--- src/rtl/as_macc_seq.sv ---
// Multiply-accumulate sequencer driving as_alu to evaluate c0 + c1*x + c2*y in the ALU accumulator.
// Optional build macro AS_SEQ_STATUS_EN adds the job_count completed-job counter port.
module as_macc_seq #(
  parameter int n = 8
) (
  input  logic         clk,
  input  logic         reset,
  input  logic         req_valid,
  output logic         req_ready,
  input  logic         req_two_term,
  input  logic [n-1:0] req_x,
  input  logic [n-1:0] req_y,
  input  logic [n-1:0] req_c0,
  input  logic [n-1:0] req_c1,
  input  logic [n-1:0] req_c2,
  output logic         res_valid,
  input  logic         res_ready,
  output logic [n-1:0] res_data,
  input  logic [n-1:0] alu_acc_out,
  output logic [n-1:0] alu_rd_data,
  output logic [n-1:0] alu_rs_data,
  output logic [n-1:0] alu_immediate,
  output logic         alu_add_a_sel,
  output logic         alu_add_b_sel,
  output logic         alu_acc_en,
  output logic         alu_acc_add,
  output logic         alu_in_en
`ifdef AS_SEQ_STATUS_EN
  ,
  output logic [7:0]   job_count
`endif
);

  typedef enum logic [2:0] {
    IDLE   = 3'd0,
    LOAD   = 3'd1,
    MAC_X  = 3'd2,
    MAC_Y  = 3'd3,
    RESULT = 3'd4
  } state_t;

  state_t         state_r;
  state_t         state_s;
  logic           accept_s;
  logic           done_s;

  logic           two_term_r;
  logic [n-1:0]   x_r;
  logic [n-1:0]   y_r;
  logic [n-1:0]   c0_r;
  logic [n-1:0]   c1_r;
  logic [n-1:0]   c2_r;

  logic           two_term_s;
  logic [n-1:0]   x_s;
  logic [n-1:0]   y_s;
  logic [n-1:0]   c0_s;
  logic [n-1:0]   c1_s;
  logic [n-1:0]   c2_s;

  logic           req_ready_s;
  logic           res_valid_s;
  logic           add_b_sel_s;
  logic           acc_en_s;
  logic           acc_add_s;
  logic [n-1:0]   rs_data_s;
  logic [n-1:0]   immediate_s;

  logic           req_ready_r;
  logic           res_valid_r;
  logic           add_b_sel_r;
  logic           acc_en_r;
  logic           acc_add_r;
  logic [n-1:0]   rs_data_r;
  logic [n-1:0]   immediate_r;

  assign accept_s = (state_r == IDLE) && req_valid;
  assign done_s   = (state_r == RESULT) && res_ready;

  // State register.
  always_ff @(posedge clk or posedge reset) begin
    if (reset) begin
      state_r <= IDLE;
    end else begin
      state_r <= state_s;
    end
  end

  // Next-state decode.
  always_comb begin
    state_s = state_r;
    case (state_r)
      IDLE: begin
        if (req_valid) begin
          state_s = LOAD;
        end else begin
          state_s = IDLE;
        end
      end
      LOAD:  state_s = MAC_X;
      MAC_X: begin
        if (two_term_r) begin
          state_s = RESULT;
        end else begin
          state_s = MAC_Y;
        end
      end
      MAC_Y: state_s = RESULT;
      RESULT: begin
        if (res_ready) begin
          state_s = IDLE;
        end else begin
          state_s = RESULT;
        end
      end
      default: state_s = IDLE;
    endcase
  end

  // Request fields are sampled only on acceptance and frozen until the next one.
  always_comb begin
    if (accept_s) begin
      two_term_s = req_two_term;
      x_s        = req_x;
      y_s        = req_y;
      c0_s       = req_c0;
      c1_s       = req_c1;
      c2_s       = req_c2;
    end else begin
      two_term_s = two_term_r;
      x_s        = x_r;
      y_s        = y_r;
      c0_s       = c0_r;
      c1_s       = c1_r;
      c2_s       = c2_r;
    end
  end

  // Captured request field registers.
  always_ff @(posedge clk or posedge reset) begin
    if (reset) begin
      two_term_r <= 1'b0;
      x_r        <= {n{1'b0}};
      y_r        <= {n{1'b0}};
      c0_r       <= {n{1'b0}};
      c1_r       <= {n{1'b0}};
      c2_r       <= {n{1'b0}};
    end else begin
      two_term_r <= two_term_s;
      x_r        <= x_s;
      y_r        <= y_s;
      c0_r       <= c0_s;
      c1_r       <= c1_s;
      c2_r       <= c2_s;
    end
  end

  // Output decode of the upcoming state, so every ALU control leaves a flop.
  always_comb begin
    req_ready_s = 1'b0;
    res_valid_s = 1'b0;
    add_b_sel_s = 1'b0;
    acc_en_s    = 1'b0;
    acc_add_s   = 1'b0;
    rs_data_s   = {n{1'b0}};
    immediate_s = {n{1'b0}};
    case (state_s)
      IDLE: begin
        req_ready_s = 1'b1;
      end
      LOAD: begin
        add_b_sel_s = 1'b1;
        acc_en_s    = 1'b1;
        immediate_s = c0_s;
      end
      MAC_X: begin
        acc_en_s    = 1'b1;
        acc_add_s   = 1'b1;
        rs_data_s   = x_s;
        immediate_s = c1_s;
      end
      MAC_Y: begin
        acc_en_s    = 1'b1;
        acc_add_s   = 1'b1;
        rs_data_s   = y_s;
        immediate_s = c2_s;
      end
      RESULT: begin
        res_valid_s = 1'b1;
      end
      default: begin
        req_ready_s = 1'b0;
      end
    endcase
  end

  // Output registers; reset leaves the sequencer idle and the ALU quiescent.
  always_ff @(posedge clk or posedge reset) begin
    if (reset) begin
      req_ready_r <= 1'b1;
      res_valid_r <= 1'b0;
      add_b_sel_r <= 1'b0;
      acc_en_r    <= 1'b0;
      acc_add_r   <= 1'b0;
      rs_data_r   <= {n{1'b0}};
      immediate_r <= {n{1'b0}};
    end else begin
      req_ready_r <= req_ready_s;
      res_valid_r <= res_valid_s;
      add_b_sel_r <= add_b_sel_s;
      acc_en_r    <= acc_en_s;
      acc_add_r   <= acc_add_s;
      rs_data_r   <= rs_data_s;
      immediate_r <= immediate_s;
    end
  end

  assign req_ready     = req_ready_r;
  assign res_valid     = res_valid_r;
  assign res_data      = alu_acc_out;
  assign alu_rd_data   = {n{1'b0}};
  assign alu_rs_data   = rs_data_r;
  assign alu_immediate = immediate_r;
  assign alu_add_a_sel = 1'b0;
  assign alu_add_b_sel = add_b_sel_r;
  assign alu_acc_en    = acc_en_r;
  assign alu_acc_add   = acc_add_r;
  assign alu_in_en     = 1'b0;

`ifdef AS_SEQ_STATUS_EN
  logic [7:0] job_count_r;

  // Completed-job counter, wraps modulo 256.
  always_ff @(posedge clk or posedge reset) begin
    if (reset) begin
      job_count_r <= 8'd0;
    end else if (done_s) begin
      job_count_r <= job_count_r + 8'd1;
    end else begin
      job_count_r <= job_count_r;
    end
  end

  assign job_count = job_count_r;
`else
  logic unused_done_s;
  assign unused_done_s = done_s;
`endif

endmodule
--- config.mk ---
export PLATFORM = asap7
export DESIGN_NAME = as_macc_seq
export DESIGN_NICKNAME = d
export VERILOG_FILES = /design/src/rtl/as_macc_seq.sv
export SDC_FILE = /design/constraint.sdc
export NUM_CORES = 1
export LEC_CHECK = 0
export ABC_AREA = 0
export CORE_AREA = 1 1 10 10.2
export CORNER = BC
export CTS_CLUSTER_DIAMETER = 8
export CTS_CLUSTER_SIZE = 16
export DETAILED_ROUTE_END_ITERATION = 7
export DIE_AREA = 0 0 11 11.2
export DONT_BUFFER_PORTS = 1
export GPL_TIMING_DRIVEN = 0
export PLACE_DENSITY = 0.66
export SYNTH_ARGS = -nofsm -noshare
export SYNTH_HDL_FRONTEND = slang
export SYNTH_SLANG_ARGS = --single-unit
--- constraint.sdc ---
# times in ps, capacitances in fF
create_clock -name clk -period 180 [get_ports clk]
set_clock_uncertainty 5 [all_clocks]
set_input_delay 18 -clock clk [delete_from_list [all_inputs] [get_ports clk]]
set_output_delay 18 -clock clk [all_outputs]
set_load 2 [all_outputs]
--- asap7_excerpts/config.mk ---
# Excerpt of asap7/config.mk
# A value set with ?= is a default, which the design's own settings replace.
export DONT_USE_CELLS          = *x1p*_ASAP7* *xp*_ASAP7*
export DONT_USE_CELLS          += SDF* ICG*
export MIN_ROUTING_LAYER       ?= M2
export MIN_CLK_ROUTING_LAYER   ?= M4
export MAX_ROUTING_LAYER       ?= M7
--- asap7_excerpts/tech.lef ---
# Excerpt of asap7/lef/asap7_tech_1x_201209.lef
LAYER M2
  TYPE ROUTING ;
  DIRECTION HORIZONTAL ;
  WIDTH 0.018 ;
  PITCH 0.045 0.036 ;
END M2
LAYER M3
  TYPE ROUTING ;
  DIRECTION VERTICAL ;
  PITCH 0.036 ;
  WIDTH 0.018 ;
END M3
LAYER M4
  TYPE ROUTING ;
  DIRECTION HORIZONTAL ;
  PITCH 0.048 ;
  WIDTH 0.024 ;
END M4
LAYER M5
  TYPE ROUTING ;
  DIRECTION VERTICAL ;
  PITCH 0.048 ;
  WIDTH 0.024 ;
END M5
LAYER M6
  TYPE ROUTING ;
  DIRECTION HORIZONTAL ;
  PITCH 0.064 ;
  WIDTH 0.032 ;
END M6
LAYER M7
  TYPE ROUTING ;
  DIRECTION VERTICAL ;
  PITCH 0.064 ;
  WIDTH 0.032 ;
  TYPE ROUTING ;
  DIRECTION VERTICAL ;
END M7
# Excerpt of asap7/lef/asap7sc7p5t_28_R_1x_220121a.lef
SITE asap7sc7p5t
  CLASS CORE ;
  SIZE 0.054 BY 0.270 ;
END asap7sc7p5t
--- asap7_excerpts/setRC.tcl ---
# Excerpt of asap7/setRC.tcl
# Resistance in kohm and capacitance in fF, per um of wire. Final timing uses extracted values instead.
set_layer_rc -layer M2 -resistance 4.62311E-02 -capacitance 1.84542E-01
set_layer_rc -layer M3 -resistance 3.63251E-02 -capacitance 1.53955E-01
set_layer_rc -layer M4 -resistance 2.03083E-02 -capacitance 1.89434E-01
set_layer_rc -layer M5 -resistance 1.93005E-02 -capacitance 1.71593E-01
set_layer_rc -layer M6 -resistance 1.18619E-02 -capacitance 1.76146E-01
set_layer_rc -layer M7 -resistance 1.25311E-02 -capacitance 1.47030E-01
set_wire_rc -signal -resistance 3.23151E-02 -capacitance 1.73323E-01
set_wire_rc -clock -resistance 5.13971E-02 -capacitance 1.44549E-01
--- asap7_excerpts/cells.lib ---
/* Excerpt of the cell library that the flow read, with its values unchanged. Cells: for some kinds
   of gate, the type with the most instances after synthesis of the first run. It also covers part
   of the worst setup path after synthesis of the first run. Delay tables are given for some arcs of
   that path, cut to the rows and columns near its slews and loads. Units and nominal conditions,
   the same in each file, are given once. Everything else is left out. */
/* asap7/lib/NLDM/asap7sc7p5t_AO_RVT_FF_nldm_211120.lib.gz */
library (asap7sc7p5t_AO_RVT_FF_nldm_211120) {
  delay_model : table_lookup;
  capacitive_load_unit (1,ff);
  leakage_power_unit : "1pW";
  time_unit : "1ps";
  voltage_unit : "1V";
  nom_temperature : 0;
  nom_voltage : 0.77;
  operating_conditions (PVT_0P77V_0C) {
    process : 1;
    temperature : 0;
    voltage : 0.77;
  }
  cell (AO21x1_ASAP7_75t_R) {
    area : 0.08748;
    leakage_power () {
      value : 82.0151;
    }
    pin (Y) {
      direction : output;
      function : "(A1 * A2) + (B)";
    }
    pin (A1) {
      direction : input;
      capacitance : 0.620008;
      rise_capacitance : 0.620008;
      fall_capacitance : 0.611597;
    }
    pin (A2) {
      direction : input;
      capacitance : 0.634173;
      rise_capacitance : 0.634173;
      fall_capacitance : 0.634001;
    }
    pin (B) {
      direction : input;
      capacitance : 0.634463;
      rise_capacitance : 0.626818;
      fall_capacitance : 0.634463;
    }
  }
}
/* asap7/lib/NLDM/asap7sc7p5t_INVBUF_RVT_FF_nldm_220122.lib.gz */
library (asap7sc7p5t_INVBUF_RVT_FF_nldm_211120) {
  lu_table_template (delay_template_7x7_x1) {
    variable_1 : input_net_transition;
    variable_2 : total_output_net_capacitance;
  }
  cell (BUFx2_ASAP7_75t_R) {
    area : 0.0729;
    leakage_power () {
      value : 86.9786;
    }
    pin (Y) {
      direction : output;
      function : "A";
    }
    pin (A) {
      direction : input;
      capacitance : 0.577042;
      rise_capacitance : 0.577042;
      fall_capacitance : 0.576706;
    }
  }
  cell (BUFx3_ASAP7_75t_R) {
    area : 0.08748;
    pin (Y) {
      direction : output;
      function : "A";
      timing () {
        related_pin : "A";
        timing_sense : positive_unate;
        timing_type : combinational;
        cell_rise (delay_template_7x7_x1) {
          index_1 ("5, 10, 20");
          index_2 ("2.88, 5.76, 11.52");
          values ( \
            "13.2707, 16.1685, 21.4832", \
            "14.7776, 17.6644, 22.9715", \
            "17.495, 20.3944, 25.6585" \
          );
        }
      }
    }
    pin (A) {
      direction : input;
      capacitance : 0.693513;
      rise_capacitance : 0.693366;
      fall_capacitance : 0.693513;
    }
  }
  cell (INVx1_ASAP7_75t_R) {
    area : 0.04374;
    leakage_power () {
      value : 32.6162;
    }
    pin (Y) {
      direction : output;
      function : "!A";
    }
    pin (A) {
      direction : input;
      capacitance : 0.683716;
      rise_capacitance : 0.683678;
      fall_capacitance : 0.683716;
    }
  }
  cell (INVx2_ASAP7_75t_R) {
    area : 0.05832;
    pin (Y) {
      direction : output;
      function : "!A";
      timing () {
        related_pin : "A";
        timing_sense : negative_unate;
        timing_type : combinational;
        cell_rise (delay_template_7x7_x1) {
          index_1 ("10, 20, 40");
          index_2 ("2.88, 5.76");
          values ( \
            "8.52927, 12.3304", \
            "11.2629, 15.8389", \
            "14.9511, 21.1601" \
          );
        }
      }
    }
    pin (A) {
      direction : input;
      capacitance : 1.32045;
      rise_capacitance : 1.31949;
      fall_capacitance : 1.32045;
    }
  }
}
/* asap7/lib/NLDM/asap7sc7p5t_SIMPLE_RVT_FF_nldm_211120.lib.gz */
library (asap7sc7p5t_SIMPLE_RVT_FF_nldm_250407) {
  lu_table_template (delay_template_7x7) {
    variable_1 : input_net_transition;
    variable_2 : total_output_net_capacitance;
  }
  cell (AND4x1_ASAP7_75t_R) {
    area : 0.10206;
    pin (Y) {
      direction : output;
      function : "(A * B * C * D)";
      timing () {
        related_pin : "D";
        timing_sense : positive_unate;
        timing_type : combinational;
        cell_rise (delay_template_7x7) {
          index_1 ("10, 20");
          index_2 ("0.72, 1.44");
          values ( \
            "22.1376, 25.022", \
            "23.1777, 26.0617" \
          );
        }
      }
    }
    pin (A) {
      direction : input;
      capacitance : 0.65759;
      rise_capacitance : 0.656388;
      fall_capacitance : 0.65759;
    }
    pin (B) {
      direction : input;
      capacitance : 0.613859;
      rise_capacitance : 0.613859;
      fall_capacitance : 0.603316;
    }
    pin (C) {
      direction : input;
      capacitance : 0.612111;
      rise_capacitance : 0.612111;
      fall_capacitance : 0.600632;
    }
    pin (D) {
      direction : input;
      capacitance : 0.630056;
      rise_capacitance : 0.630056;
      fall_capacitance : 0.617848;
    }
  }
  cell (NOR2x1_ASAP7_75t_R) {
    area : 0.08748;
    cell_leakage_power : 45.8729;
    leakage_power () {
      value : 45.8729;
    }
    pin (Y) {
      direction : output;
      function : "(!A * !B)";
    }
    pin (A) {
      direction : input;
      capacitance : 1.08944;
      rise_capacitance : 1.05275;
      fall_capacitance : 1.08944;
    }
    pin (B) {
      direction : input;
      capacitance : 1.10419;
      rise_capacitance : 1.10419;
      fall_capacitance : 1.10223;
    }
  }
}
/* asap7/lib/NLDM/asap7sc7p5t_SEQ_RVT_FF_nldm_220123.lib */
library (asap7sc7p5t_SEQ_RVT_FF_nldm_220123) {
  lu_table_template (delay_template_7x7) {
    variable_1 : input_net_transition;
    variable_2 : total_output_net_capacitance;
  }
  cell (DFFASRHQNx1_ASAP7_75t_R) {
    area : 0.37908;
    leakage_power () {
      value : 190.671;
    }
    pin (QN) {
      direction : output;
      function : "IQN";
      timing () {
        related_pin : "CLK";
        timing_sense : non_unate;
        timing_type : rising_edge;
        cell_fall (delay_template_7x7) {
          index_1 ("5, 10, 20");
          index_2 ("2.88, 5.76");
          values ( \
            "46.7566, 56.3899", \
            "48.2945, 57.9249", \
            "51.0991, 60.73" \
          );
        }
      }
    }
    pin (CLK) {
      direction : input;
      capacitance : 0.503152;
      rise_capacitance : 0.503152;
      fall_capacitance : 0.502958;
    }
    pin (D) {
      direction : input;
      capacitance : 0.623429;
      rise_capacitance : 0.623429;
      fall_capacitance : 0.620511;
    }
    pin (RESETN) {
      direction : input;
      capacitance : 0.802909;
      rise_capacitance : 0.802909;
      fall_capacitance : 0.800303;
    }
    pin (SETN) {
      direction : input;
      capacitance : 1.16446;
      rise_capacitance : 1.16211;
      fall_capacitance : 1.16446;
    }
    ff (IQN,IQNN) {
      clear : "!SETN";
      clocked_on : "CLK";
      next_state : "!D";
      preset : "!RESETN";
    }
  }
}
# Cells and area after synthesis of the first run, for the excerpt's cell types

Cells by type:

| cell                          | number | total area (um^2) |
|---|---|---|
| DFFASRHQNx1                   | 55     | 20.849 |
| NOR2x1                        | 34     | 2.974 |
| AO21x1                        | 33     | 2.887 |
| BUFx2                         | 24     | 1.750 |
| INVx1                         | 24     | 1.050 |
| BUFx3                         | 4      | 0.350 |
| AND4x1                        | 1      | 0.102 |
| INVx2                         | 1      | 0.058 |
| types not in the excerpt (14) | 48     | 5.511 |
| all cells                     | 224    | 35.531 |

# Worst setup path after synthesis of the first run, arc by arc

Ideal clock, no wire load.

Kind: register to register
Launch clock arrival: 0.0 ps

Arc by arc:

| cell        | timing arc | transitions | input slew (ps) | fanout | load (fF) | arc delay (ps) | output arrival (ps) |
|---|---|---|---|---|---|---|---|
| DFFASRHQNx1 | CLK->QN    | rise->fall  | 0.0             | 5      | 3.74      | 48.1           | 48.1 |
| INVx2       | A->Y       | fall->rise  | 30.9            | 4      | 3.73      | 14.9           | 63.0 |
| AND4x1      | D->Y       | rise->rise  | 18.3            | 1      | 0.69      | 22.9           | 85.9 |
| BUFx3       | A->Y       | rise->rise  | 10.7            | 9      | 5.62      | 17.7           | 103.6 |
| BUFx2       | A->Y       | rise->rise  | 14.4            | 10     | 5.99      | 22.3           | 125.9 |
| AO21x1      | A2->Y      | rise->rise  | 20.7            | 1      | 0.63      | 15.8           | 141.7 |
| AO21x1      | A2->Y      | rise->rise  | 7.7             | 1      | 0.62      | 12.8           | 154.5 |

Data arrival time: 154.5 ps
Data required time: 160.3 ps
Slack: 5.8 ps

==> summary.md, run 1 <==
| Metric | Value |
|---|---|
| Pre-CTS setup slack | -8.050 ps |
| Area growth syn-to-layout | 43.66% |
| Most frequent cells in the layout | BUFx2 (150), DFFASRHQNx1 (55), TIEHIx1 (55), NOR2x1 (34), AO21x1 (33) |
| RSZ-0062 raised after global routing | no |
| Avg Cell Area, Syn | 0.1586 µm² |
| Storage cell area | 20.85 µm² |
| Starting Density | between 40% and 50% |
| Design Power | 1.913 mW |
| Multi-input logic area | 10.95 µm² |
| Fin area | 51.04 µm² |
| Status | finished, final reports clean |
| Max_slew headroom | 75.15% |
| Worst Hold Depth | 4 |
| Worst Hold Class | in2reg |
| Max Cap Violations | 0 |
| Crit path launch type | flip-flop |
| Share of cells above drive strength 1 | 46.71% |
| RR Endpoint | alu_immediate[3] |
| Clock latency on the worst-skew pair | 44 ps |
| Drt pass-1 iters | 4 |
| CP Data Required Time | 204 ps |
| Largest net degree at the start of global routing | 33 |
| Average routed wire per standard cell | 1.624 µm |
| Final worst path period need | 177.3 ps |
| Final Hold Fails | 0 |
| DR vias | 2732 |
| Post-placement cell count | about 350 |
| Synth cell types | 22 |
| Top FF cell, synth | DFFASRHQNx1 |
| Max Root-Sink Buffers | 2 |
| Die Y-Extent | 11.20 µm |
| R2R cell count | 4 |
| Cell Area, Synth | 35.53 µm² |
| H-tree levels | 2 |
| Vias per cell | roughly 5.6 |
| CP arrival | 202 ps |
| Buffers on Ports | 0 |
| Clock Sinks | 55 |
| CTS buffer count | 5 |
| Register area share after synthesis | 58.68% |
| Worst-path maximum fanout | 10 |
| Final setup violation count | 0 |
| Core area | 79.87 µm² |
| Peak VDD IR | 9094 µV |
| Seq pwr share | 44.5% |
| GR Layer Usage M2 | 14.92% |
| Gr usage total | 7.679% |
| Final Max Slew Viols | 0 |
| Power per cell area | 37470 nW/µm² |
| Most common cell after layout, fill and taps aside | BUFx2 |
| # diodes | 0 |
| FF-to-FF setup slack | roughly 2.7 ps |
| Static Leak | 22.49 nW |
| Fillcell total | 429 |
| Detailed Place HPWL | 489.7 µm |
| DRT iter0 DRCs | 24 |
| Nets@finish | roughly 480 |
| Row count | 33 |
| Io pins | 92 |
| Grt peak-use layer | M3 |
| First-pass GRT wire length | 1204 µm |
| Final GP Congestion | 0.5377 |
| GR Overflow Total | 0 |
| DP Area | 40.55 µm² |
| Ys Warns | 1 |
| Fin crit share | 98.53% |
| Reg2reg start | state_r[1] |
| CTS tree | built |
| Fmax | 5639 MHz |
| Sw frac | 35.66% |
| Slew @ Worst Pin | 79.53 ps |
| Combinational Power Share | between 40% and 50% |
| Number of global-route vias before repair | 2689 |
| Worst-path clk slew | 38 ps |
| Crit path capture | alu_immediate[3] |
| Start point of the worst hold path | req_c1[5] |
| DRC Markers | 0 |
| Crit path kind | reg2reg |
| Final WS setup | 2.651 ps |
| Synth Register Bits | 55 |
| CTS Root Cell | BUFx2 |
| Clock share of power | 12.2% |
| Final wirelength | 799 µm |
| Post-DRT Antenna Nets | 0 |
| M3 Usage GRT | 16.30% |
| Int Pwr | 1.231 mW |
| Final non-filler cell total | around 490 |
| M4 usage | 3.279% |
| Worst setup EP type | flip-flop |
| Post-synthesis async set-or-reset flop share | 100.0% |
| Die ar. | 123.2 µm² |
| Die width | 11 µm |
| NetSw | just under 700 µW |
| Cells after Synth | between 200 and 250 |
| Crit path from | state_r[1] |
cells by family (layout without fill, tap and decap cells):
group / Yosys count / after routing / share of synthesized area (%)
flip-flops: 55 / 55 / 58.68
AND/OR/NAND/NOR: 45 / 45 / 11.20
AO/OA/AOI/OAI: 66 / 66 / 19.61
buffers and inverters: 56 / 195 / 10.26
other: 2 / 65 / 0.2462
timing repair:
item | 4_1_cts | 5_1_grt
hold buffers | 101 | 25
pin swaps | 1 | 2
endpoints found under the hold margin | 74 | 23
endpoints found under the setup margin | 29 | 14
gates cloned | 0 | 1
resized for setup | 3 | 6
setup buffers | 3 | 2
routing by layer:
layer / share of wire, % / wire length [µm] / vias to the layer above
M7: 0 / 0 / -
M6: 0 / 0 / 0
M5: 6.4 / 51 / 0
M4: 10 / 81 / 53
M3: 50 / 400 / 198
M2: 33 / 266 / 1439
M1: - / - / 1042
how the worst min path moves through the flow:
stage                             to
global route        alu_immediate[0]
CTS                           y_r[2]
detailed placement           c1_r[1]
finish                       c1_r[5]
floorplan                    c1_r[0]
global placement             c1_r[1]
cells in the mapped netlist, types with 3 or more instances:
cell / instances / area (µm²)
OAI22x1: 8 / 1.166
AO21x1: 33 / 2.887
NAND2x1: 3 / 0.2624
OR3x1: 3 / 0.2624
BUFx6f: 3 / 0.4374
DFFASRHQNx1: 55 / 20.85
INVx1: 24 / 1.050
AO22x2: 8 / 1.166
NOR2x1: 34 / 2.974
BUFx2: 24 / 1.750
AO21x2: 15 / 1.531
BUFx3: 4 / 0.3499
worst max-delay path: stages, from the launching register on:
cell and delay [ps]:
DFFASRHQNx1 56, AND4x2 41, BUFx6f 21, BUFx3 21
AO21x1 16
sequential cells by signal, indices dropped and copies added, names as in the netlist:
name / count
alu_immediate: 8
alu_rs_data: 8
c1_r: 8
c2_r: 8
x_r: 8
y_r: 8
state_r: 2
alu_acc_en: 1
alu_add_b_sel: 1
req_ready: 1
res_valid: 1
two_term_r: 1
area by class of cell:
| cell class | count | share of cell area (%) |
|---|---|---|
| multi-input combinational | 111 | 21.45 |
| buffer | 30 | 5.170 |
| tie | 65 | 5.570 |
| clock buffer | 7 | 1.314 |
| inverter | 25 | 2.199 |
| timing repair buffer | 132 | 19.51 |
| sequential | 55 | 40.85 |
| clock inverter | 1 | 0.1714 |
| tap | 66 | 3.770 |
stage by stage:
step / TNS (ps) / hold slack (ps) / util, %
finish: 0 / 1.475 / 63.91
global route: 0 / 0.7409 / 63.91
CTS: 0 / -18.02 / 61.25
floorplan: 0 / 15.92 / -
detailed placement: -51.75 / 16.15 / 50.77
global placement: -67.44 / 16.02 / 50.35
power groups by stage:
stage                     sequential, mW  clock (mW)  combinational, mW
final                              0.851       0.232              0.830
after global routing               0.863       0.244              0.867
after CTS                          0.850       0.234              0.800
after detailed placement           0.870           0              0.722
after global placement             0.869           0              0.713
after floorplan                    0.860           0              0.653
(Power assumes the default switching activity.)
==> run 2, diff against run 1 <==
--- a/config.mk
+++ b/config.mk
@@ -11,3 +11,3 @@
 export CTS_CLUSTER_DIAMETER = 8
-export CTS_CLUSTER_SIZE = 16
+export CTS_CLUSTER_SIZE = 12
 export DETAILED_ROUTE_END_ITERATION = 7
--- a/constraint.sdc
+++ b/constraint.sdc
@@ -5,2 +5,2 @@
 set_output_delay 18 -clock clk [all_outputs]
-set_load 2 [all_outputs]
+set_load 0.5 [all_outputs]
==> summary.md, run 2 (synthesized netlist as in run 1, its figures left out) <==
| Metric | Value |
|---|---|
| RSZ-0062 raised after global routing | no |
| Slew @ Worst Pin | 80.83 ps |
| Clock share of power | 12.4% |
| Multi-input logic area | 10.95 µm² |
| Worst Hold Class | in2reg |
| Detailed Place HPWL | ~500 µm |
| Sw frac | 34.24% |
| Int Pwr | 1.230 mW |
| Combinational Power Share | 42.1% |
| Most common cell after layout, fill and taps aside | BUFx2 |
| Die ar. | 123.2 µm² |
| Final worst path period need | roughly 180 ps |
| Number of global-route vias before repair | 2696 |
| CTS tree | built |
| GR Overflow Total | 0 |
| Final GP Congestion | roughly 0.54 |
| Io pins | 92 |
| Status | finished, final reports clean |
| Cell Chain, Critical Path | AND4x2 -> BUFx2 -> NOR2x1 -> AO21x2 -> AO22x2 |
| # diodes | 0 |
| Power per cell area | 36710 nW/µm² |
| Final Util | 63.82% |
| Die width | 11 µm |
| Area growth syn-to-layout | 43.46% |
| Worst-path clk slew | around 38 ps |
| Post-DRT Antenna Nets | 0 |
| Share of cells above drive strength 1 | 46.71% |
| Final Hold Fails | 0 |
| H-tree levels | 2 |
| DR vias | ~2700 |
| CP Data Required Time | 216 ps |
| Crit path launch type | flip-flop |
| Final Max Slew Viols | 0 |
| Gr usage total | 7.685% |
| Crit-path max cell delay | between 50 and 60 ps |
| Buffers on Ports | 0 |
| WL M3 | roughly 400 µm |
| Average routed wire per standard cell | 1.634 µm |
| CTS Root Cell | BUFx2 |
| Slowest-stage cell, CP | DFFASRHQNx1 |
| Drt pass-1 iters | 4 |
| Worst setup EP type | flip-flop |
| Buf+Inv Stages, Crit Path | 1 |
| CTS buffer count | 5 |
| Core area | 79.87 µm² |
| Post-placement cell count | 354 |
| Final wirelength | about 800 µm |
| Wl on M2 | between 200 and 300 µm |
| DRT iter0 DRCs | 40 |
| First-pass GRT wire length | 1206 µm |
| Row count | 33 |
| Max Cap Violations | 0 |
| Clock Sinks | between 50 and 60 |
| Max_slew headroom | between 70% and 80% |
| Nets@finish | 478 |
| Die Y-Extent | 11.20 µm |
| Vias per cell | 5.577 |
| Fin crit share | a little over nine tenths |
| Final setup violation count | 0 |
| CP arrival | 213 ps |
| Seq pwr share | 45.5% |
| Most frequent cells in the layout | BUFx2 (151), DFFASRHQNx1 (55), TIEHIx1 (55), NOR2x1 (34), AO21x1 (33) |
| Worst-path maximum fanout | 6 |
| WL M4 | 88 µm |
| Largest net degree at the start of global routing | 33 |
| Clock latency on the worst-skew pair | ~44 ps |
| Peak VDD IR | about 9000 µV |
| Final non-filler cell total | ~490 |
| Static Leak | 22.41 nW |
| Storage cell area | 20.85 µm² |
| CP top delay family | flip-flops |
| Fmax | 5647 MHz |
| Fillcell total | 428 |
| NetSw | 640.7 µW |
| Max Root-Sink Buffers | 2 |
| Starting Density | between 40 and 50% |
| Crit path kind | reg2reg |
| DRC Markers | 0 |
==> run 2: repair_timing <==
| item | CTS | global route |
|---|---|---|
| setup buffers | 4 | 1 |
| cloned | 0 | 1 |
| pin swaps | 0 | 1 |
| endpoints found under the setup margin | 29 | 28 |
| endpoints found under the hold margin | 74 | 22 |
| hold buffers | 101 | 24 |
| gates resized for setup | 1 | 5 |
==> run 2: final cells by class <==
cell class              count  share of cell area, %
clock buffers               7                  1.316
inverters                  25                  2.203
clock inverters             1                 0.1716
flip-flops and latches     55                  40.90
repair buffers            132                  19.51
well taps                  66                  3.776
plain buffers              30                  5.063
multi-input cells         111                  21.48
tie cells                  65                  5.578
==> run 2: layer usage <==
| layer | share of wire, % | track usage (%) | vias to the layer above |
|---|---|---|---|
| M3 | 50 | 16.23 | 207 |
| M1 | - | - | 1042 |
| M2 | 33 | 14.95 | 1441 |
| M6 | 0 | 0 | 0 |
| M4 | 11 | 3.247 | 54 |
| M5 | 6.3 | 3.194 | 0 |
| M7 | 0 | 0 | - |
==> run 2: worst paths after layout <==
path / start / end / slack, ps / cells past startpoint
worst max-delay path: state_r[1] / alu_rs_data[6] / 3 / 5
worst min-delay path: req_c0[1] / alu_immediate[1] / 1 / 4
worst max register to register: state_r[1] / alu_rs_data[6] / 3 / 5
worst min register to register: y_r[6] / y_r[6] / 46 / 2
max in group asynchronous: reset / c2_r[3] / 125 / 5
min in group asynchronous: reset / y_r[5] / 5 / 5
==> run 2: power groups by stage <==
stage / clock network, mW / registers, mW / logic (mW)
after floorplan: 0 / 0.860 / 0.611
after global placement: 0 / 0.869 / 0.671
after detailed placement: 0 / 0.870 / 0.680
after CTS: 0.234 / 0.850 / 0.759
after global routing: 0.244 / 0.864 / 0.826
final: 0.231 / 0.851 / 0.788
==> run 2: stage by stage <==
| step | area (µm²) | hold WS, ps | power (mW) | TNS, ps | setup WS (ps) |
|---|---|---|---|---|---|
| after floorplan | 38.29 | 15.92 | 1.471 | 0 | 7.886 |
| after detailed placement | 40.55 | 16.15 | 1.550 | -48.34 | -4.640 |
| after CTS | 48.96 | -18.02 | 1.843 | 0 | 0.1676 |
| final | 50.97 | 1.423 | 1.871 | 0 | 2.924 |
| after global routing | 50.97 | 0.7409 | 1.933 | 0 | 0.6421 |
| after global placement | 40.21 | 16.02 | 1.539 | -64.02 | -25.51 |
==> run 2: worst reg2reg max path, stage delays in order, from the launching register on <==
cell and delay [ps]:
DFFASRHQNx1 56, AND4x2 39, BUFx2 27, NOR2x1 10
AO21x2 20, AO22x2 19
==> run 3, diff against run 2 <==
--- a/config.mk
+++ b/config.mk
@@ -16,3 +16,3 @@
 export GPL_TIMING_DRIVEN = 0
-export PLACE_DENSITY = 0.66
+export PLACE_DENSITY_LB_ADDON = 0.3
 export SYNTH_ARGS = -nofsm -noshare
==> constraint.sdc (replaced) <==
# times in ps, capacitances in fF
create_clock -name clk -period 180 [get_ports clk]
set_clock_uncertainty 5 [all_clocks]
set_input_delay 27 -clock clk [delete_from_list [all_inputs] [get_ports clk]]
set_output_delay 27 -clock clk [all_outputs]
set_load 0.5 [all_outputs]
==> summary.md, run 3 (synthesized netlist as in run 1, its figures left out) <==
| Metric | Value |
|---|---|
| Status | finished, final reports clean |
| Final worst path period need | 176.4 ps |
| Seq pwr share | roughly 44% |
| CTS buffer count | 5 |
| Worst-path clk slew | slightly above 40 ps |
| Clock latency on the worst-skew pair | between 40 and 50 ps |
| CTS tree | built |
| Int Pwr | 1.247 mW |
| Number of global-route vias before repair | between 2000 and 3000 |
| Sw frac | 34.90% |
| DRT iter0 DRCs | 69 |
| Detailed Place HPWL | a little under 500 µm |
| Design Power | 1.915 mW |
| Die width | 11 µm |
| Max_slew headroom | 60.08% |
| Final setup violation count | 0 |
| Clock share of power | between 10% and 20% |
| GR Overflow Total | 0 |
| Row count | 33 |
| Final wirelength | about 750 µm |
| Core area | about 80 µm² |
| Final GP Congestion | 0.5484 |
| Max Root-Sink Buffers | 2 |
| # diodes | 0 |
| Most common cell after layout, fill and taps aside | BUFx2 |
| Gr usage total | 7.621% |
| Power per cell area | between 30000 and 40000 nW/µm² |
| Max Cap Violations | 0 |
| Clock Sinks | 55 |
| Pre-CTS setup slack | -5.704 ps |
| Die ar. | 123.2 µm² |
| Average routed wire per standard cell | 1.592 µm |
| Drt pass-1 iters | 4 |
| Share of cells above drive strength 1 | 43.98% |
| Die Y-Extent | between 10 and 15 µm |
| Buffers on Ports | 0 |
| First-pass GRT wire length | 1207 µm |
| Area growth syn-to-layout | 39.64% |
| Worst setup EP type | flip-flop |
| Io pins | 92 |
| Slew @ Worst Pin | 127.7 ps |
| CP arrival | 201 ps |
| Post-DRT Antenna Nets | 0 |
| Most frequent cells in the layout | BUFx2 (130), DFFASRHQNx1 (55), TIEHIx1 (55), NOR2x1 (34), AO21x1 (33) |
| Crit path kind | reg2reg |
| Largest net degree at the start of global routing | 23 |
| Vias per cell | between 5 and 6 |
| DRC Markers | 0 |
| Final WS setup | about 3.6 ps |
| Nets@finish | 459 |
| Crit path launch type | flip-flop |
| Static Leak | ~22 nW |
| Fmax | about 5700 MHz |
| CTS Root Cell | BUFx2 |
| Final Hold Fails | 0 |
| NetSw | 668.2 µW |
| Combinational Power Share | 44.8% |
| Fin crit share | 98.02% |
| Final Max Slew Viols | 0 |
| Worst-path maximum fanout | 14 |
| DR vias | 2674 |
| Worst Hold Class | in2reg |
| RSZ-0062 raised after global routing | yes |
| CP Data Required Time | 205 ps |
| Peak VDD IR | about 8600 µV |
| Starting Density | ~44% |
| H-tree levels | 2 |
==> run 3: cell types whose count changed in the layout (fill, tap and decap cells not counted) <==
cell     before  now
INVx3         0    1
BUFx4f        0    1
INVx4         1    0
BUFx12f       0    1
BUFx10        0    1
INVx1        23   24
BUFx16f       1    0
INVx5         0    2
BUFx2       151  130
INVx2         2    1
BUFx3        12   10
BUFx12        1    0
BUFx6f        4    5
==> run 3: power groups by stage <==
stage               clock network [mW]  logic, mW  registers, mW
global route                     0.222      0.900          0.858
global placement                     0      0.671          0.869
detailed placement                   0      0.680          0.869
floorplan                            0      0.611          0.860
finish                           0.210      0.858          0.846
CTS                              0.212      0.841          0.846
==> run 3: final timing paths <==
path,start,end,slack [ps],depth (start not counted)
worst max-delay path,state_r[1],alu_rs_data[6],4,6
worst min-delay path,req_x[1],x_r[1],1,3
worst max register to register,state_r[1],alu_rs_data[6],4,6
worst min register to register,c2_r[1],alu_immediate[1],46,2
max in group asynchronous,reset,req_ready,87,3
min in group asynchronous,reset,x_r[2],2,2
==> run 3: cell type report <==
class / count / area, µm²
Fill cell: 407 / 30.25
Clock buffer: 5 / 0.3645
Clock inverter: 3 / 0.2770
Timing Repair Buffer: 114 / 8.792
Buffer: 29 / 2.508
Tie cell: 65 / 2.843
Sequential cell: 55 / 20.85
Inverter: 25 / 1.108
Tap cell: 66 / 1.925
Multi-Input combinational cell: 111 / 10.95
==> run 3: metrics by stage <==
| step | cells | util, % | area, µm² | setup TNS (ps) | hold slack (ps) |
|---|---|---|---|---|---|
| floorplan | 287 | - | 38.29 | 0 | 24.92 |
| finish | 473 | 62.12 | 49.62 | 0 | 0.9598 |
| global placement | 353 | 50.35 | 40.21 | -72.59 | 25.01 |
| global route | 473 | 62.12 | 49.62 | -1.036 | -0.1216 |
| detailed placement | 355 | 50.93 | 40.68 | -58.84 | 25.15 |
| CTS | 464 | 61.08 | 48.78 | 0 | 0.7009 |
==> run 3: routing by layer <==
metal,global-route usage (%),routed length [µm],vias up
M1,-,-,1004
M2,15.22,257,1403
M3,15.62,353,206
M4,3.279,84,61
M5,3.297,57,0
M6,0,0,0
M7,0,0,-
==> run 3: what timing repair did <==
action / in CTS / in global routing
endpoints found under the hold margin: 68 / 8
hold buffers: 98 / 7
resized for setup: 2 / 5
cloned: 0 / 0
endpoints found under the setup margin: 31 / 17
setup buffers: 4 / 3
pin swaps: 0 / 4
==> run 3: critical path: stages, from the launching register on <==
cell and delay (ps):
DFFASRHQNx1 53, BUFx3 20, INVx2 8, AND4x1 25, BUFx6f 19, BUFx6f 15
AO22x2 16
